File: src/rtl/reflet_irq_ctrl.sv
`timescale 1ns/1ps
`default_nettype none
// ============================================================================
//  Module   : reflet_irq_ctrl
//  Brief    : Edge-detecting, masked, fixed-priority interrupt controller with
//             CPU req/ack handshake and memory-mapped CTRL/MASK/PENDING/STATUS/EOI.
//  Revision : 1.0  initial release
// ============================================================================
module reflet_irq_ctrl #(
  parameter int                        WORDSIZE       = 16,
  parameter int                        BASE_ADDR_SIZE = 16,
  parameter logic [BASE_ADDR_SIZE-1:0] BASE_ADDR      = 'hFF00,
  parameter int                        N_IRQ          = 4
) (
  input  logic                      clk,
  input  logic                      rst_n,
  input  logic                      i_enable,
  input  logic [N_IRQ-1:0]          i_irq_in,
  input  logic [BASE_ADDR_SIZE-1:0] i_addr,
  input  logic                      i_write_en,
  input  logic [WORDSIZE-1:0]       i_data_in,
  output logic [WORDSIZE-1:0]       o_data_out,
  output logic                      o_cpu_irq,
  output logic [2:0]                o_cpu_irq_num,
  input  logic                      i_cpu_ack
);

  localparam logic [1:0] C_IDLE    = 2'd0;
  localparam logic [1:0] C_REQ     = 2'd1;
  localparam logic [1:0] C_SERVICE = 2'd2;

  localparam logic [2:0] C_OFF_CTRL    = 3'd0;
  localparam logic [2:0] C_OFF_MASK    = 3'd1;
  localparam logic [2:0] C_OFF_PENDING = 3'd2;
  localparam logic [2:0] C_OFF_STATUS  = 3'd3;
  localparam logic [2:0] C_OFF_EOI     = 3'd4;

  logic [1:0]       r_state;
  logic [2:0]       r_num;
  logic             r_ge;
  logic [N_IRQ-1:0] r_mask;
  logic [N_IRQ-1:0] r_pending;
  logic [N_IRQ-1:0] r_irq_q;

  logic [BASE_ADDR_SIZE-1:0] w_offset;
  logic                      w_sel;
  logic                      w_wr;
  logic [N_IRQ-1:0]          w_edge;
  logic [N_IRQ-1:0]          w_pm;
  logic [N_IRQ-1:0]          w_num_bit;
  logic [N_IRQ-1:0]          w_w1c;
  logic [N_IRQ-1:0]          w_ack_clr;
  logic                      w_live;
  logic                      w_cand_vld;
  logic [2:0]                w_cand;
  logic                      w_svc;
  logic                      w_unused_data;

  // Offset only meaningful once addr >= BASE_ADDR, so no wraparound concern.
  assign w_offset = i_addr - BASE_ADDR;
  assign w_sel    = i_enable && (i_addr >= BASE_ADDR) && (w_offset < BASE_ADDR_SIZE'(5));
  assign w_wr     = w_sel && i_write_en;

  assign w_edge    = i_irq_in & ~r_irq_q;
  assign w_pm      = r_pending & r_mask & {N_IRQ{r_ge}};
  assign w_num_bit = N_IRQ'(1) << r_num;
  assign w_live    = |(w_pm & w_num_bit);
  assign w_svc     = (r_state == C_SERVICE);

  assign w_w1c     = (w_wr && w_offset[2:0] == C_OFF_PENDING) ? i_data_in[N_IRQ-1:0] : '0;
  assign w_ack_clr = (r_state == C_REQ && w_live && i_cpu_ack) ? w_num_bit : '0;

  assign w_unused_data = ^i_data_in;

  always_comb begin
    w_cand     = 3'd0;
    w_cand_vld = |w_pm;
    for (int i = N_IRQ - 1; i >= 0; i--) begin
      if (w_pm[i]) w_cand = 3'(i);
    end
  end

  always_ff @(posedge clk or negedge rst_n) begin
    if (!rst_n) begin
      r_irq_q   <= '0;
      r_ge      <= 1'b0;
      r_mask    <= '0;
      r_pending <= '0;
    end else begin
      r_irq_q <= i_irq_in;
      if (w_wr && w_offset[2:0] == C_OFF_CTRL) r_ge   <= i_data_in[0];
      if (w_wr && w_offset[2:0] == C_OFF_MASK) r_mask <= i_data_in[N_IRQ-1:0];
      // New edges win over any clear in the same cycle so no event is lost.
      r_pending <= (r_pending & ~w_w1c & ~w_ack_clr) | w_edge;
    end
  end

  always_ff @(posedge clk or negedge rst_n) begin
    if (!rst_n) begin
      r_state <= C_IDLE;
      r_num   <= 3'd0;
    end else begin
      case (r_state)
        C_IDLE: begin
          if (w_cand_vld) begin
            r_state <= C_REQ;
            r_num   <= w_cand;
          end
        end
        C_REQ: begin
          if (!w_live)        r_state <= C_IDLE;
          else if (i_cpu_ack) r_state <= C_SERVICE;
        end
        C_SERVICE: begin
          if (w_wr && w_offset[2:0] == C_OFF_EOI) r_state <= C_IDLE;
        end
        default: r_state <= C_IDLE;
      endcase
    end
  end

  assign o_cpu_irq     = (r_state == C_REQ);
  assign o_cpu_irq_num = r_num;

  always_comb begin
    o_data_out = '0;
    if (w_sel) begin
      case (w_offset[2:0])
        C_OFF_CTRL:    o_data_out[0]         = r_ge;
        C_OFF_MASK:    o_data_out[N_IRQ-1:0] = r_mask;
        C_OFF_PENDING: o_data_out[N_IRQ-1:0] = r_pending;
        C_OFF_STATUS: begin
          o_data_out[7]   = w_svc;
          o_data_out[2:0] = w_svc ? r_num : 3'd0;
        end
        default:       o_data_out = '0;
      endcase
    end
  end

endmodule
`default_nettype wire

File: config.mk
export PLATFORM = ihp-sg13g2
export DESIGN_NAME = reflet_irq_ctrl
export DESIGN_NICKNAME = d
export VERILOG_FILES = /design/src/rtl/reflet_irq_ctrl.sv
export SDC_FILE = /design/constraint.sdc
export NUM_CORES = 1
export LEC_CHECK = 0
export ABC_AREA = 1
export BUFFER_PORTS_ARGS = -buffer_cell sg13g2_buf_2
export CAP_MARGIN = 25
export CORE_MARGIN = 30
export CORE_UTILIZATION = 30
export DETAILED_ROUTE_END_ITERATION = 7
export SYNTH_ARGS = -nofsm -noshare
export SYNTH_HDL_FRONTEND = slang
export SYNTH_SLANG_ARGS = --single-unit
File: constraint.sdc
create_clock -name clk -period 0.8 [get_ports clk]
set_input_delay 0.04 -clock clk [delete_from_list [all_inputs] [get_ports clk]]
set_output_delay 0.04 -clock clk [all_outputs]
set_load 0.02 [all_outputs]
### Yosys cells after proc, flatten, opt, wreduce, memory -nomap -nowiden

Cells that the tools add are included.
Widths: inputs -> output; s select.

| word-level totals | value |
|---|---|
| input port bits | 41 |
| output and inout port bits | 20 |
| word-level logic and storage cells | 61 |
| bits in registers | 18 |

| operators by class | value |
|---|---|
| shift-type cells | 1 |
| muxes and demuxes | 17 |
| reduce and logical (&&, ||, !) cells | 15 |
| bitwise gates (word level) | 10 |
| equal/unequal tests | 9 |
| add/subtract/negate cells | 1 |
| $lt $le $gt $ge | 2 |

Operators with widths:

| cell | count |
|---|---|
| $and 4x4->4 | 6 |
| $ge 16x16->1 const B | 1 |
| $lt 16x3->1 const B | 1 |
| $sub 16x16->16 const B | 1 |
| $mux 2 | 7 |
| $not 4->4 | 3 |
| $pmux 2 s3 | 2 |
| $logic_and 1x1->1 | 9 |
| $mux 4 | 2 |
| $mux 8 | 1 |
| $reduce_or 4->1 | 2 |
| $eq 3x2->1 const B | 2 |
| $mux 3 | 2 |
| $or 4x4->4 | 1 |
| $pmux 1 s4 | 1 |
| $shl 1x3->4 const A | 1 |
| $eq 3x1->1 const B | 1 |
| $eq 3x3->1 const B | 1 |
| $logic_not 3->1 | 1 |
| $ne 3x3->1 const B | 1 |
| $reduce_and 3->1 | 1 |
| $eq 2x1->1 const B | 1 |
| $eq 2x2->1 const B | 1 |
| $logic_not 2->1 | 1 |
| other kinds (5) | 5 |

### Depth between registers and ports, before layout

Gate-level depths: netlist of run 1.

| logic depth | value |
|---|---|
| depth in word-level cells | 10 |
| gate-level depth with buffers | 9 |
| mapped depth without buffers | 9 |

### Least setup slack after synthesis of run 1

No wires, ideal clock.

| path | value |
|---|---|
| path type | reg2reg |
| start | reg r_num[1] (netlist: o_cpu_irq_num[1]) |
| end | reg r_pending[0] |
| period minus slack after synthesis | 860 ps |
| buffers on the path | 0 |
| setup slack | -60 ps |
| library setup time | 120 ps |
| data arrival time | 740 ps |
| data required time | 680 ps |
| stages on the path, launching flop included | 8 |
| cells stage by stage | dfrbpq_1 > nor2_1 > nor2b_1 > nor2_1 > nand2_1 > nand4_1 > nand3_1 > nand2_1 |

| between the ends | value |
|---|---|
| word-level cells in the longest chain between the ends | 9 |

Ends and longest elaborated chain:

| item | RTL line | text |
|---|---|---|
| start, declared | 39 | `logic [2:0] r_num;` |
| start signal, assigned | 107 | `r_num <= w_cand;` |
| $shl 1x3->4 (*) | 66 | `assign w_num_bit = N_IRQ'(1) << r_num;` |
| $and 4x4->4 | 67 | `assign w_live = \|(w_pm & w_num_bit);` |
| $reduce_or 4->1 | 67 |  |
| $logic_and 1x1->1 (2 in series) | 71 | `assign w_ack_clr = (r_state == C_REQ && w_live && i_cpu_ack) ? w_num_bit : '0;` |
| $mux 4 (*) | 71 |  |
| $not 4->4 (*) | 94 | `r_pending <= (r_pending & ~w_w1c & ~w_ack_clr) \| w_edge;` |
| $and 4x4->4 (*) | 94 |  |
| $or 4x4->4 (*) | 94 |  |
| end signal, assigned | 94 |  |
| end, declared | 42 | `logic [N_IRQ-1:0] r_pending;` |

Mark *: on every way between the ends. The rest lies on a longest branch, timed or not.
A chain may end at the register's enable or synchronous reset.

### Worst setup path in the final report of run 1

| path | value |
|---|---|
| start | reg r_state[1] |
| end | out o_data_out[1] |

| between the ends | value |
|---|---|
| word-level cells in the longest chain between the ends | 4 |

Ends and longest elaborated chain:

| item | RTL line | text |
|---|---|---|
| start, declared | 38 | `logic [1:0] r_state;` |
| start signal, assigned | 100 | `r_state <= C_IDLE;` |
| start signal, assigned | 106 | `r_state <= C_REQ;` |
| start signal, assigned | 111 | `if (!w_live) r_state <= C_IDLE;` |
| $eq 2x2->1 | 68 | `assign w_svc = (r_state == C_SERVICE);` |
| $mux 3 | 134 | `o_data_out[2:0] = w_svc ? r_num : 3'd0;` |
| $pmux 2 s3 | 128 | `case (w_offset[2:0])` |
| $mux 8 | 127 | `if (w_sel) begin` |
| end, declared | 22 | `output logic [WORDSIZE-1:0] o_data_out,` |

Every way passes these cells.

==> metrics.yaml, run 1 <==
timing:
  grt_setup_unrepaired: "true"
  fin_crit_ps: 921
  skew_ps: 4.24
  fmax_ghz: 1.09
  hold_violations: 0
  finalSetupViolCount: 12
  period_share: 1.15
  worst_hold_slack_ps: 36.6
  drv_fanout: 0
  final_max_slew_viol_count: 0
  finalWorstSetupSlack_ps: -121
  slew_headroom: 0.937
  tightest_slew_ps: 157
yosys:
  synthTopCellsByArea: "dfrbpq_1, nand2_1, nand3_1"
  synthesis.instances: 142
  seq_area_frac_synth: 0.442
  yosysUniqueCellTypes: 21
  synth_top_area_cell: "dfrbpq_1"
  yosysWarningCount: 1
  synth.cell_area_sq_mm: 0.00188
  synth_seq_cells: 17
  synth_top_area_frac: 0.442
  avgSynthCellArea_sq_um: 13.3
worst_setup_path:
  path_class: "reg2out"
  end_kind: "output pin"
  worstPathArrival_ps: 880
  start_kind: "register"
  crit_path_max_fanout: 2
  required_ps: 760
  reg2reg_slack_ps: -100
route:
  drc: 0
  metal4WireLength_um: 65
  via_per_inst: 4.67
  postRouteAntennaNets: 0
  drt_pass1_iterations: 3
  drt-wirelength-per-cell_um: 22.0
  wirelength_mm: 5.18
  wl_metal2_mm: 2.78
  wl_metal3_mm: 2.34
  vias: 1103
  first_iter_violations: 36
  dr.max_layer_used: "Metal4"
floorplanning:
  rows: 20
  taps: 0
  core_area_sq_mm: 0.00595
  die_h_um: 139
  boundaryPins: 61
  fp.dieW_um: 139
  dieArea_sq_mm: 0.0194
  start_util: 0.316
status:
  outcome: "complete, but fails checks"
  violations: "negative setup slack"
clocking:
  worstSkewPairLatency_ps: 190
  clk_pin_slew_ps: 40
  tritoncts.num_buffers: 5
  cts_root_buffer: "buf_4"
  cts_max_level: 2
  clockBufferDepth: 2
  clock-sinks: 17
  tritoncts: "built"
final_layout:
  syn_to_final_growth_pct: 52.2
  fin_nets: 276
  instances_no_fill: 236
  final_core_util: 0.482
  antennaDiodeCount: 0
  layout-drive-gt1-share: 0.381
global_route:
  grt_pass1_wl_mm: 7.83
  grt_max_degree: 9
  grt_usage: 0.0374
  antenna_found_initial: 0
  first_global_vias: 1160
  overflow: 0
placed_design:
  dp.cells: 215
  gp_congestion: 0.572
  place_ws_ps: -126
  dp_hpwl_mm: 4.36
  port_buffers: 36
power_and_ir_drop:
  p_seq_frac: 0.650
  ir_drop_mv: 6.90
  power.internal_mw: 1.44
  power_frac_comb: 0.092
  clkPwrFrac: 0.258
  power.density_mw_per_mm2: 603
  power_mw: 1.73
  p_leak_nw: 207
  switchingPower_uw: 292
  swShare: 0.169
job:
  maxCapViolCount: 0
min_path:
  hold_class: "in2reg"
==> final timing paths <==
check                             startpoint                to  depth (start not counted)
worst min-delay path            i_data_in[2]         r_mask[2]                          3
worst max-delay path              r_state[1]     o_data_out[1]                          6
worst min register to register    r_irq_q[0]      r_pending[0]                          2
min in group asynchronous              rst_n        r_irq_q[1]                          1
worst max register to register          r_ge      r_pending[2]                          7
max in group asynchronous              rst_n  o_cpu_irq_num[1]                          2
==> critical path, stage by stage, from the launching register on <==
cell and delay, ps:
dfrbpq_2 190, nor2b_2 110, nand3_1 110, inv_2 60
nand2_2 60, a21oi_2 80, buf_8 90
==> cell families (layout without fill, tap and decap cells) <==
logic type / count (synthesis) / in the layout / synth area share
AND/OR/NAND/NOR: 79 / 79 / 0.373
buffers and inverters: 28 / 111 / 0.0935
AO/OA/AOI/OAI: 17 / 17 / 0.0876
flip-flops: 17 / 17 / 0.442
other: 1 / 12 / 0.00385
==> synth_stat cells <==
master / number
nand2_2: 4
inv_2: 1
o21ai_1: 10
nor2_2: 4
tielo: 1
dfrbpq_1: 17
nor3_2: 3
inv_1: 15
a221oi_1: 1
a22oi_1: 3
nand4_1: 5
a21oi_1: 3
nand2_1: 22
nand3_1: 16
nor2b_1: 3
nor2b_2: 1
buf_1: 12
nand2b_1: 5
nor2_1: 13
nor3_1: 1
and2_1: 2
==> power by group through the flow <==
| stage | clock (mW) | combinational, mW | sequential, mW |
|---|---|---|---|
| global route | 0.507 | 0.175 | 1.12 |
| detailed placement | 0 | 0.143 | 1.13 |
| floorplan | 0 | 0.0657 | 1.14 |
| global placement | 0 | 0.140 | 1.13 |
| CTS | 0.462 | 0.155 | 1.12 |
| finish | 0.446 | 0.158 | 1.12 |
==> per-stage QoR <==
stage          instance area, sq um  TNS, ps
6_report                       2870     -874
5_1_grt                        2870    -1890
4_1_cts                        2780     -762
2_1_floorplan                  2000     -203
3_3_place_gp                   2520     -855
3_5_place_dp                   2520    -1130
==> routing by layer <==
layer,global-route usage,vias to the layer above
Metal5,0,-
Metal1,-,643
Metal4,0,0
Metal3,0.0614,9
Metal2,0.0916,451
==> what timing repair did <==
action	4_1_cts	5_1_grt
gates resized for setup	12	15
setup buffers	6	5
pin swaps	8	5
hold buffers	4	0
setup endpoints to repair	11	14
hold endpoints to repair	4	0
==> area by class of cell <==
class | instances | area, sq um
clock buffer | 5 | 72.6
clock inverter | 3 | 16.3
fill | 377 | 3080
inverter | 16 | 103
multi-input combinational | 96 | 933
sequential | 17 | 842
tie | 12 | 87.1
timing repair buffer | 87 | 813
==> flip-flops by register name (all words and copies together), names as in the netlist <==
register / flops
o_cpu_irq_num: 2
r_irq_q: 4
r_ge: 1
r_state: 2
r_mask: 4
r_pending: 4
==> cell usage in the layout, fill, tap and decap left out <==
cell type / count
dfrbpq_2: 5
tielo: 12
and2_1: 2
buf_2: 44
nor2b_2: 3
a221oi_1: 1
buf_1: 35
nor2_1: 8
a21oi_1: 1
a22oi_1: 3
dlygate4sd3_1: 4
nor2b_1: 1
inv_2: 2
dfrbpq_1: 12
nand4_1: 5
o21ai_1: 10
inv_1: 16
a21oi_2: 2
nand2b_1: 5
buf_8: 4
nand2_2: 12
nand2_1: 14
buf_4: 5
nor3_1: 1
inv_8: 1
nor2_2: 9
nor3_2: 3
nand3_1: 16
(Power assumes the default switching activity.)
==> run 2: changes to the inputs <==
Settings changed: CELL_PAD_IN_SITES_DETAIL_PLACEMENT set to 0, CELL_PAD_IN_SITES_GLOBAL_PLACEMENT set to 2, CORE_ASPECT_RATIO set to 0.9, CORE_UTILIZATION 30 to 23, PLACE_DENSITY_LB_ADDON set to 0.1.
==> run 2 against run 1 <==
Net effect:
- the flow still finishes with violations (negative setup slack)
- combinational power rose by 12%
- sequential share of layout area fell by 0.63 points
- sequential power about the same
- total power increased by 1.1%
- sequential cell count unchanged
- hold slack lost 2.1 ps
- critical path depth stayed put
- worst setup slack better by 8.4 ps
- global-route usage shrank 0.54 points
- count of clock-buffer cells in the layout unchanged
- register-to-register slack improved by 30 ps
- critical endpoint is now o_data_out[0]
- highest routed layer unchanged
==> metrics.yaml, run 2 (same netlist as run 1, synthesis figures left out) <==
global_route:
  grt_max_degree: 9
  grt_usage: 0.0321
  overflow: 0
  first_global_vias: 1126
  antenna_found_initial: 0
  grt_pass1_wl_mm: 7.73
timing:
  skew_ps: 2.28
  grt_setup_unrepaired: "true"
  finalWorstSetupSlack_ps: -113
  finalSetupViolCount: 11
  worst_hold_slack_ps: 34.6
  drv_fanout: 0
  slew_headroom: 0.930
  tightest_slew_ps: 175
  final_max_slew_viol_count: 0
  hold_violations: 0
  fin_crit_ps: 913
  period_share: 1.14
  fmax_ghz: 1.10
clocking:
  tritoncts.num_buffers: 5
  worstSkewPairLatency_ps: 180
  clockBufferDepth: 2
  cts_max_level: 2
  clock-sinks: 17
  tritoncts: "built"
  clk_pin_slew_ps: 40
  cts_root_buffer: "buf_4"
placed_design:
  dp_hpwl_mm: 4.69
  port_buffers: 36
  gp_congestion: 0.516
  placed_area_sq_mm: 0.00252
final_layout:
  fin_nets: 276
  final_cell_area_sq_mm: 0.00294
  antennaDiodeCount: 0
  final_common_cell: "buf_2"
  syn_to_final_growth_pct: 55.9
  reg.largest.list: "r_irq_q x4, r_mask x4, r_pending x4"
  fillers: 541
  final_cell_mix: "buf_2, buf_1, inv_1, nand3_1, nand2_1"
  layout-drive-gt1-share: 0.373
route:
  via_per_inst: 4.75
  wirelength_mm: 5.46
  drt_pass1_iterations: 4
  drc: 0
  postRouteAntennaNets: 0
  drt-wirelength-per-cell_um: 23.1
  vias: 1121
  first_iter_violations: 38
worst_setup_path:
  reg2reg_slack_ps: -70
  required_ps: 760
  start_kind: "register"
  r2r_cells: 7
  worstPathArrival_ps: 870
  path_class: "reg2out"
  end_kind: "output pin"
  crit_path_max_fanout: 2
power_and_ir_drop:
  power_mw: 1.75
  power.density_mw_per_mm2: 595
  p_leak_nw: 323
  ir_drop_mv: 3.18
floorplanning:
  die_h_um: 146
  rows: 22
  start_util: 0.238
  dieArea_sq_mm: 0.0227
  core_area_sq_mm: 0.00790
  boundaryPins: 61
  fp.dieW_um: 155
  taps: 0
status:
  outcome: "complete, but fails checks"
  violations: "negative setup slack"
job:
  maxCapViolCount: 0
min_path:
  hold_class: "in2reg"
  min_path_cells: 3
-- run 2: cell count changes in the layout (fill, tap and decap cells not counted) --
cell and delta:
buf_8 +3, dfrbpq_1 -1, nor2_2 -4, buf_1 -1
buf_16 +1, buf_2 -3, dfrbpq_2 +1, nor2_1 +4
-- run 2: per-stage QoR --
| step | worst slack, ps | cells | util | TNS, ps |
|---|---|---|---|---|
| detailed placement | -186 | 213 | 0.319 | -1690 |
| global route | -213 | 236 | 0.371 | -1800 |
| CTS | -127 | 232 | 0.350 | -809 |
| global placement | -162 | 213 | 0.319 | -1470 |
| floorplan | -42.4 | 153 | - | -203 |
| finish | -113 | 236 | 0.371 | -720 |
-- run 2: worst max-delay path: stages, from the launching register on --
cell      delay (ps)
dfrbpq_2         190
nor2b_2          100
nand3_1          100
inv_2             60
nand2_2           60
a21oi_2           90
buf_8             90
-- run 2: timing repair --
action | 4_1_cts | 5_1_grt
setup endpoints to repair | 12 | 19
setup buffers | 7 | 4
hold buffers | 4 | 0
resized for setup | 8 | 20
pin swaps | 8 | 10
endpoints found under the hold margin | 4 | 0
-- run 2: cell type report --
class	instances	area [sq um]	share of cell area
Multi-Input combinational cell	96	918	0.313
Sequential cell	17	844	0.287
Timing Repair Buffer	87	894	0.305
Clock buffer	5	72.6	0.0247
Clock inverter	3	16.3	0.00556
Tie cell	12	87.1	0.0297
Inverter	16	103	0.0352
-- run 2: layer usage --
layer,up-vias,track usage,routed length (um)
Metal1,645,-,-
Metal2,470,0.0718,2900
Metal3,6,0.0576,2520
Metal4,0,0,37
Metal5,-,0,0
-- run 2: worst paths after layout --
path                              start                to
min                        i_data_in[2]         r_mask[2]
max reg2reg                        r_ge        r_state[1]
min in group asynchronous         rst_n  o_cpu_irq_num[0]
max in group asynchronous         rst_n        r_irq_q[3]
max                          r_state[1]     o_data_out[0]
min reg2reg                  r_irq_q[3]      r_pending[3]
-- run 2: where the power goes --
group	switching [mW]	total, mW	internal [mW]
sequential	0.00123	1.12	1.12
combinational	0.0876	0.177	0.0898
clock	0.205	0.446	0.241
total	0.294	1.75	1.45
==> run 3: changes to the inputs <==
Settings changed: ABC_AREA 1 to unset, CAP_MARGIN 25 to unset, CORE_UTILIZATION 23 to 24, SLEW_MARGIN set to 15.
==> run 3 against run 2 <==
Net effect:
- the run still ends with negative setup slack unresolved
- count of clock-buffer cells in the layout stayed put
- final area is 3.6% higher
- clock skew hardly changed
- non-clock buffer count is 7 higher
- hold slack better by 17 ps
- core utilization is 1.9 points higher
- cell count is 3.8% lower
- critical path depth is 1 lower
- sequential power hardly changed
- register-to-register slack hardly changed
- largest cell class unchanged
- highest routed layer unchanged
==> metrics.yaml, run 3 <==
status:
  outcome: "complete, but fails checks"
  violations: "negative setup slack"
worst_setup_path:
  reg2reg_slack_ps: -60
  r2r-start: "r_state[0]"
  path_class: "reg2out"
  timing.rr.end: "r_pending[0]"
  crit_path_max_fanout: 3
  required_ps: 760
  r2r_cells: 6
  end_kind: "output pin"
  worstPathArrival_ps: 890
  start_kind: "register"
yosys:
  synth.cell_area_sq_mm: 0.00191
  synthTopCellsByArea: "dfrbpq_1, mux2_1, buf_1"
  synth_top_area_cell: "dfrbpq_1"
  yosysUniqueCellTypes: 24
  synth_seq_cells: 17
  netlist_top_cells_count: "dfrbpq_1, buf_1, nand2_1"
  avgSynthCellArea_sq_um: 14.9
  yosysMostFrequentCell: "dfrbpq_1"
  ys.flop_type: "dfrbpq_1"
  yosysWarningCount: 1
  synthesis.instances: 128
  synth_top_area_frac: 0.437
  seq_area_frac_synth: 0.437
timing:
  final_max_slew_viol_count: 0
  hold_violations: 0
  drv_fanout: 0
  slew_headroom: 0.929
  fin_crit_ps: 932
  period_share: 1.17
  finalSetupViolCount: 11
  grt_setup_unrepaired: "true"
  tightest_slew_ps: 177
  skew_ps: 2.61
  tns_ps: -811
  fmax_ghz: 1.07
  finalWorstSetupSlack_ps: -132
route:
  drc: 0
  postRouteAntennaNets: 0
  drt_pass1_iterations: 4
  vias: 1135
  first_iter_violations: 24
  wirelength_mm: 6.05
  drt-wirelength-per-cell_um: 26.7
  via_per_inst: 5.00
clocking:
  worstSkewPairLatency_ps: 190
  clock-sinks: 17
  tritoncts.num_buffers: 5
  clk_pin_slew_ps: 40
  clockBufferDepth: 2
  cts_max_level: 2
  cts_root_buffer: "buf_4"
  tritoncts: "built"
power_and_ir_drop:
  ir_drop_mv: 5.27
  power.density_mw_per_mm2: 585
  power_mw: 1.78
  p_leak_nw: 308
min_path:
  hold_class: "in2reg"
  hold_end: "r_mask[1]"
  min_path_cells: 2
  min_from: "i_data_in[1]"
final_layout:
  syn_to_final_growth_pct: 59.6
  multi_input_area_sq_mm: 0.00107
  final_cell_mix: "buf_2, buf_1, tielo"
  instances_no_fill: 227
  reg.largest.list: "r_irq_q x4, r_mask x4, r_pending x4"
  register_area_sq_um: 844
  fillers: 529
  fin_nets: 267
  layout-drive-gt1-share: 0.383
  antennaDiodeCount: 0
  final_common_cell: "buf_2"
  final_cell_area_sq_mm: 0.00304
floorplanning:
  taps: 0
  core_area_sq_mm: 0.00778
  fp.dieW_um: 154
  start_util: 0.245
  dieArea_sq_mm: 0.0223
  die_h_um: 145
  rows: 22
  boundaryPins: 61
placed_design:
  port_buffers: 36
  dp_hpwl_mm: 4.85
  place_ws_ps: -149
  gp_congestion: 0.504
  placed_area_sq_mm: 0.00252
  dp.cells: 198
global_route:
  overflow: 0
  first_global_vias: 1229
  grt_usage: 0.0365
  grt_max_degree: 9
  grt_pass1_wl_mm: 8.81
  antenna_found_initial: 0
job:
  maxCapViolCount: 0
==> run 3: cell count changes after synthesis, sizes merged, moves of 3 or more <==
| cell | change |
|---|---|
| nor2b | +3 |
| nor3 | +5 |
| or2 | +3 |
| nand2 | -13 |
| mux2 | +6 |
| nor2 | -10 |
| nand3 | -13 |
| a21oi | +6 |
| inv | -13 |
| nand3b | +4 |
==> run 3: where the power goes <==
part	switching, mW	total [mW]	internal (mW)
sequential	0.00223	1.13	1.12
clock	0.218	0.459	0.241
combinational	0.0982	0.193	0.0950
total	0.318	1.78	1.46
==> run 3: worst max path at each step <==
| stage | startpoint | to | slack (ps) | cells past startpoint |
|---|---|---|---|---|
| 6_report | r_state[0] | o_data_out[1] | -130 | 5 |
| 5_1_grt | r_state[0] | o_data_out[1] | -210 | 5 |
| 4_1_cts | r_mask[1] | o_data_out[1] | -140 | 6 |
| 3_5_place_dp | i_addr[8] | o_data_out[1] | -150 | 7 |
| 3_3_place_gp | i_addr[5] | r_mask[2] | -120 | 6 |
| 2_1_floorplan | i_enable | r_mask[2] | -50 | 4 |
==> run 3: critical path, stage by stage, from the launching register on <==
cell and delay [ps]:
dfrbpq_2 190, nand2b_1 110, nor3_2 160, a21oi_2 90
nor2_2 80, buf_8 90
==> run 3: metrics by stage <==
| stage | utilization | hold slack, ps |
|---|---|---|
| global route | 0.391 | 40.3 |
| detailed placement | 0.324 | 141 |
| CTS | 0.366 | 46.7 |
| finish | 0.391 | 51.2 |
| global placement | 0.324 | 139 |
| floorplan | - | 72.2 |
==> run 3: what timing repair did <==
action,4_1_cts,5_1_grt
hold buffers,4,0
hold endpoints to repair,4,0
setup buffers,16,4
endpoints found under the setup margin,11,19
pin swaps,13,18
resized for setup,13,30
==> run 3: routing by layer <==
metal,part of all wire,wire length [um],global-route usage
Metal5,0,0,0
Metal4,0.0068,41,0
Metal3,0.42,2540,0.0594
Metal2,0.57,3470,0.0895
==> run 3: layout make-up <==
type                       instances  share of cell area
clock inverter                     3             0.00537
timing repair buffer              94               0.308
tie                               12              0.0286
inverter                           3             0.00537
sequential                        17               0.277
clock buffer                       5              0.0239
multi-input combinational         93               0.352
==> run 3: logic make-up after synthesis <==
group | Yosys count | share of synthesized area
flip-flops | 17 | 0.437
AO/OA/AOI/OAI | 24 | 0.120
AND/OR/NAND/NOR | 62 | 0.300
multiplexers | 7 | 0.0771
buffers and inverters | 17 | 0.0628
other | 1 | 0.00381
